## src/rtl/cond_branch_ctrl.sv

```systemverilog
// Conditional branch controller: evaluates {N,Z,C,V} conditions and emits redirect, link write and flush.
// Latency: redirect/link one cycle after acceptance; flush lasts FLUSH_CYCLES; br_ready is low outside IDLE.
module cond_branch_ctrl #(
  parameter int AW           = 32,
  parameter int FLUSH_CYCLES = 2
) (
  input  logic          clk,
  input  logic          rst_n,
  input  logic          flag_we,
  input  logic [3:0]    flag_in,
  input  logic          br_valid,
  output logic          br_ready,
  input  logic [3:0]    br_cond,
  input  logic [AW-1:0] br_pc,
  input  logic [AW-1:0] br_target,
  input  logic          br_link,
  output logic          redirect_valid,
  output logic [AW-1:0] redirect_pc,
  output logic          flush,
  output logic          link_we,
  output logic [AW-1:0] link_data,
  output logic [3:0]    flags_out,
  output logic [15:0]   taken_cnt,
  output logic [15:0]   nottaken_cnt
);

  typedef enum logic [1:0] {IDLE, EVAL, FLUSH} state_t;

  localparam logic [2:0]    FLUSH_LOAD = 3'(FLUSH_CYCLES - 1);
  localparam logic [AW-1:0] LINK_OFS   = AW'(4);

  state_t     state;
  logic [3:0] flags_q;
  logic [2:0] flush_cnt;
  logic       taken_q;
  logic [3:0] eff_flags;
  logic       cond_ok;
  logic       f_n, f_z, f_c, f_v;

  assign flags_out = flags_q;

  // A flag write in the same cycle as the branch is forwarded into the evaluation.
  always_comb begin
    eff_flags = flag_we ? flag_in : flags_q;
    f_n = eff_flags[3];
    f_z = eff_flags[2];
    f_c = eff_flags[1];
    f_v = eff_flags[0];
    cond_ok = 1'b0;
    case (br_cond)
      4'h0: cond_ok = f_z;
      4'h1: cond_ok = !f_z;
      4'h2: cond_ok = f_c;
      4'h3: cond_ok = !f_c;
      4'h4: cond_ok = f_n;
      4'h5: cond_ok = !f_n;
      4'h6: cond_ok = f_v;
      4'h7: cond_ok = !f_v;
      4'h8: cond_ok = f_c && !f_z;
      4'h9: cond_ok = !f_c || f_z;
      4'hA: cond_ok = (f_n == f_v);
      4'hB: cond_ok = (f_n != f_v);
      4'hC: cond_ok = !f_z && (f_n == f_v);
      4'hD: cond_ok = f_z || (f_n != f_v);
      4'hE: cond_ok = 1'b1;
      default: cond_ok = 1'b0;
    endcase
  end

  always_ff @(posedge clk or negedge rst_n) begin
    if (!rst_n) begin
      state          <= IDLE;
      flags_q        <= 4'h0;
      flush_cnt      <= 3'd0;
      taken_q        <= 1'b0;
      br_ready       <= 1'b0;
      redirect_valid <= 1'b0;
      redirect_pc    <= '0;
      flush          <= 1'b0;
      link_we        <= 1'b0;
      link_data      <= '0;
      taken_cnt      <= 16'h0;
      nottaken_cnt   <= 16'h0;
    end else begin
      if (flag_we)
        flags_q <= flag_in;
      redirect_valid <= 1'b0;
      redirect_pc    <= '0;
      link_we        <= 1'b0;
      link_data      <= '0;
      case (state)
        IDLE: begin
          br_ready <= 1'b1;
          flush    <= 1'b0;
          // Pulse outputs are registered here so they appear exactly in the EVAL cycle.
          if (br_valid && br_ready) begin
            state    <= EVAL;
            br_ready <= 1'b0;
            taken_q  <= cond_ok;
            if (cond_ok) begin
              redirect_valid <= 1'b1;
              redirect_pc    <= br_target;
              flush          <= 1'b1;
              link_we        <= br_link;
              link_data      <= br_link ? (br_pc + LINK_OFS) : '0;
            end
          end
        end
        EVAL: begin
          if (taken_q) begin
            if (taken_cnt != 16'hFFFF)
              taken_cnt <= taken_cnt + 16'd1;
            if (FLUSH_CYCLES == 1) begin
              state    <= IDLE;
              flush    <= 1'b0;
              br_ready <= 1'b1;
            end else begin
              state     <= FLUSH;
              flush_cnt <= FLUSH_LOAD;
            end
          end else begin
            if (nottaken_cnt != 16'hFFFF)
              nottaken_cnt <= nottaken_cnt + 16'd1;
            state    <= IDLE;
            br_ready <= 1'b1;
          end
        end
        FLUSH: begin
          if (flush_cnt == 3'd1) begin
            state     <= IDLE;
            flush     <= 1'b0;
            br_ready  <= 1'b1;
            flush_cnt <= 3'd0;
          end else begin
            flush_cnt <= flush_cnt - 3'd1;
          end
        end
        default: state <= IDLE;
      endcase
    end
  end

endmodule

```

## config.mk

```make
export PLATFORM = ihp-sg13g2
export DESIGN_NAME = cond_branch_ctrl
export DESIGN_NICKNAME = d
export VERILOG_FILES = /design/src/rtl/cond_branch_ctrl.sv
export SDC_FILE = /design/constraint.sdc
export NUM_CORES = 1
export LEC_CHECK = 0
export BUFFER_PORTS_ARGS = -buffer_cell sg13g2_buf_1
export CORE_MARGIN = 20
export CORE_UTILIZATION = 51
export CTS_CLUSTER_DIAMETER = 30
export DETAILED_ROUTE_END_ITERATION = 10
export PLACE_DENSITY = 0.82
export SLEW_MARGIN = 0
export SYNTH_ARGS = -nofsm -noshare
export SYNTH_HDL_FRONTEND = slang
export SYNTH_SLANG_ARGS = --single-unit
```

## constraint.sdc

```tcl
create_clock -name clk -period 2 [get_ports clk]
set_input_delay 0.2 -clock clk [delete_from_list [all_inputs] [get_ports clk]]
set_output_delay 0.2 -clock clk [all_outputs]
set_load 0.01 [all_outputs]
```

==> results by group <==
Run status
  • Outcome: complete, but fails checks
  • Failing checks: max-fanout violations

Clocking
  • CTS clock-pin slew for the worst setup and hold paths: 0.04 ns
  • CTS sink count: 110
  • Worst skew pair latency: 0.34 ns
  • CTS tree: built
  • Num CTS Buffers: 17
  • Htree depth: 4
  • PostCTS Resize Cnt: 0
  • CTS root buf: buf_4
  • Deepest clock path buffer count: 2

Synth
  • Synth top area cells: dfrbpq_1 63%, xnor2_1 6.3%, and2_1 6.1%, xor2_1 3.2%, nand2_1 2.4%
  • Synthesized flop and latch total: 110
  • Synth Instances: 409
  • Yosys top cell area share: 0.6286
  • Netlist Area Pre-Place: 0.008573 mm^2
  • Avg Cell Area, Syn: 20.96 um^2
  • Total of warnings raised by yosys: 1
  • Post-synth top area cell: dfrbpq_1
  • Seq/Total Area, Yosys: 0.6286
  • Synthesized Nets: 486
  • Distinct cells, synth: 29

STA
  • Relative slew slack: 0.8695
  • Least-Margin Pin Slew: 0.3271 ns
  • Max-fanout violation count: 1
  • Final Setup Violations: 0
  • Setup slack after layout: 0.3190 ns
  • Final Skew: between 0.003 and 0.004 ns
  • Fin Hold WS: 0.02427 ns
  • Final Hold Viols: 0
  • Tcrit/Tclk final: 0.8405
  • Unrepaired setup endpoints after global routing: false
  • Slew Viols, Final: 0
  • Setup TNS: 0 ns
  • Fmax: slightly below 600 MHz
  • Final min period: 1.681 ns

Worst setup path
  • CP most frequent cell: and4_1
  • CP cell instances: and4_1, and4_1, nand3_1, nor3_1, nand4_1, xnor2_1
  • CP Max Fanout: 6
  • Slowest CP cell: nor3_1
  • Critical path startpoint category: flop
  • R2R setup slack: 0.32 ns
  • Worst EP arrival: roughly 1.9 ns
  • CP endpoint kind: flop
  • CP required: 2.22 ns
  • CP Class: reg -> reg
  • Critical path's largest stage delay: 0.33 ns

Layout
  • ANT cells: 0
  • Layout area overhead: 27.91%
  • Final std cells w/o fill: approximately 660
  • Post-Layout Inst Area: 0.01097 mm^2
  • Final Util: 0.6809
  • Net count, final: 740
  • Share of cells above drive strength 1: 0.03318

Global routing
  • Largest net degree at the start of global routing: 17
  • Global-route wire length before repair: 27.02 mm
  • Gr ovfl total: 0
  • Antenna violations before repair: 0
  • GR Util All Layers: 0.08456
  • Vias in the first global route: 3802

Drt
  • Drt pass-1 iters: 5
  • Metal3 routed WL: 7.402 mm
  • Metal2 Wirelength: 10.37 mm
  • Routed Antenna Nets: 0
  • Routed vias/inst: 5.635
  • Starting DRC count in detailed routing: 177
  • Metal4 WL: 296 um
  • DRC errors left: 0
  • Via count: 3736
  • WL per Instance: 27.26 um
  • Final wirelength: 18.07 mm

Placed design
  • Placed cell count: 613
  • Gpl congestion: between 0.5 and 0.6
  • I/O Buffers: between 150 and 200
  • Pre-CTS setup slack: 0.1403 ns
  • Final HPWL DP: 14.38 mm
  • Placed inst area: 0.01006 mm^2

Power and ir drop
  • Sw power: 0.9898 mW
  • Clock share of power: 0.207
  • Worst vdd ir: roughly 5.0 mV
  • Leakage: 393.9 nW
  • Power Dens Cells: 481.3 mW/mm^2
  • Comb power frac: 0.130
  • Pwr Total: 5.278 mW
  • Sw Ratio: 0.1875
  • Reg power frac: 0.663
  • Power Internal: ~4.3 mW

Flow run
  • Max-cap violations: 0

Worst hold path
  • Hold crit path type: in -> reg

Floorplan
  • Core area: 0.01611 mm^2
  • I/O Pins: 181
  • Die width: 169.7 um
  • Tap cell count: 0
  • Site Rows: 33
  • Total Die Area: 0.02878 mm^2
  • Die Y: approximately 170 um
  • Starting density of the core: 0.5323
sequential cells by signal, summed over array words and instances, names as in the netlist:
| signal | flops |
|---|---|
| redirect_valid | 1 |
| link_data | 32 |
| taken_q | 1 |
| nottaken_cnt | 16 |
| state | 2 |
| br_ready | 1 |
| flush_cnt | 3 |
| taken_cnt | 16 |
| flush | 1 |
| flags_out | 4 |
| link_we | 1 |
| redirect_pc | 32 |
placed cells by master, fill, tap and decap left out, drive strengths merged, types with 9 or more instances in the layout:
cell,synthesis,layout
dfrbpq,110,110
and4,11,11
xor2,19,19
and2,58,58
nand4,14,14
nand2,28,28
nor2b,9,9
dlygate4sd3,0,31
nand3,18,18
nor2,19,19
and3,9,9
inv,12,14
buf,9,230
a21oi,13,13
xnor2,37,37
area by class of cell:
cell class / count / area (um^2)
multi-input cells: 278 / 3052
fillers: 725 / 5140
flip-flops and latches: 110 / 5389
clock buffers: 17 / 391.9
inverters: 12 / 65.32
clock inverters: 2 / 10.89
repair buffers: 244 / 2058
cell usage after synthesis:
master	instances
and4_1	11
nand2_1	28
nor3_1	7
buf_2	1
dfrbpq_1	110
a221oi_1	3
or3_1	1
inv_1	12
nor4_1	2
a22oi_1	2
nor4_2	1
xnor2_1	37
or2_1	2
o21ai_1	5
nand4_1	14
nor3_2	1
nor2b_1	9
and2_1	58
nand2b_1	5
mux4_1	2
mux2_1	8
buf_1	8
nor2_1	19
a21o_1	3
nand3_1	18
xor2_1	19
and3_1	9
nand3b_1	1
a21oi_1	13
per-layer routing:
layer	vias to the layer above	track usage	share of wire
Metal4	0	0	0.016
Metal1	1977	-	-
Metal2	1690	0.2327	0.57
Metal3	69	0.1195	0.41
Metal5	-	0	0
worst paths after layout:
path | start | cells after the start | end
setup / recovery | nottaken_cnt[0] | 6 | nottaken_cnt[12]
hold / removal | br_target[17] | 2 | redirect_pc[17]
setup reg to reg | nottaken_cnt[0] | 6 | nottaken_cnt[12]
hold reg to reg | nottaken_cnt[3] | 1 | nottaken_cnt[3]
max in group asynchronous | rst_n | 4 | nottaken_cnt[2]
min in group asynchronous | rst_n | 2 | link_data[9]
power by group through the flow:
stage               registers, mW  logic (mW)  clock network, mW
floorplan                    3.56       0.298                  0
CTS                          3.50       0.687               1.11
global placement             3.52       0.631                  0
global route                 3.52       0.766               1.18
finish                       3.50       0.688               1.09
detailed placement           3.53       0.653                  0
cells by family (layout without fill, tap and decap cells):
| logic type | Yosys count | count (layout) | synth area share |
|---|---|---|---|
| AO/OA/AOI/OAI | 26 | 26 | 0.03110 |
| XOR/XNOR | 56 | 56 | 0.09482 |
| buffers and inverters | 21 | 275 | 0.01545 |
| flip-flops | 110 | 110 | 0.6286 |
| multiplexers | 10 | 10 | 0.02582 |
| AND/OR/NAND/NOR | 186 | 186 | 0.2042 |
critical path: cells and delay by family, from the launching register on:
family | cells | cell delay, ns
AND/OR/NAND/NOR | 5 | 1.19
flip-flops | 1 | 0.24
XOR/XNOR | 1 | 0.14
repair_timing:
action | CTS | global route
hold buffers | 24 | 7
endpoints found under the setup margin | 0 | 0
setup buffers | 0 | 0
endpoints found under the hold margin | 24 | 7
No activity file was read; power rests on OpenSTA's default activity.
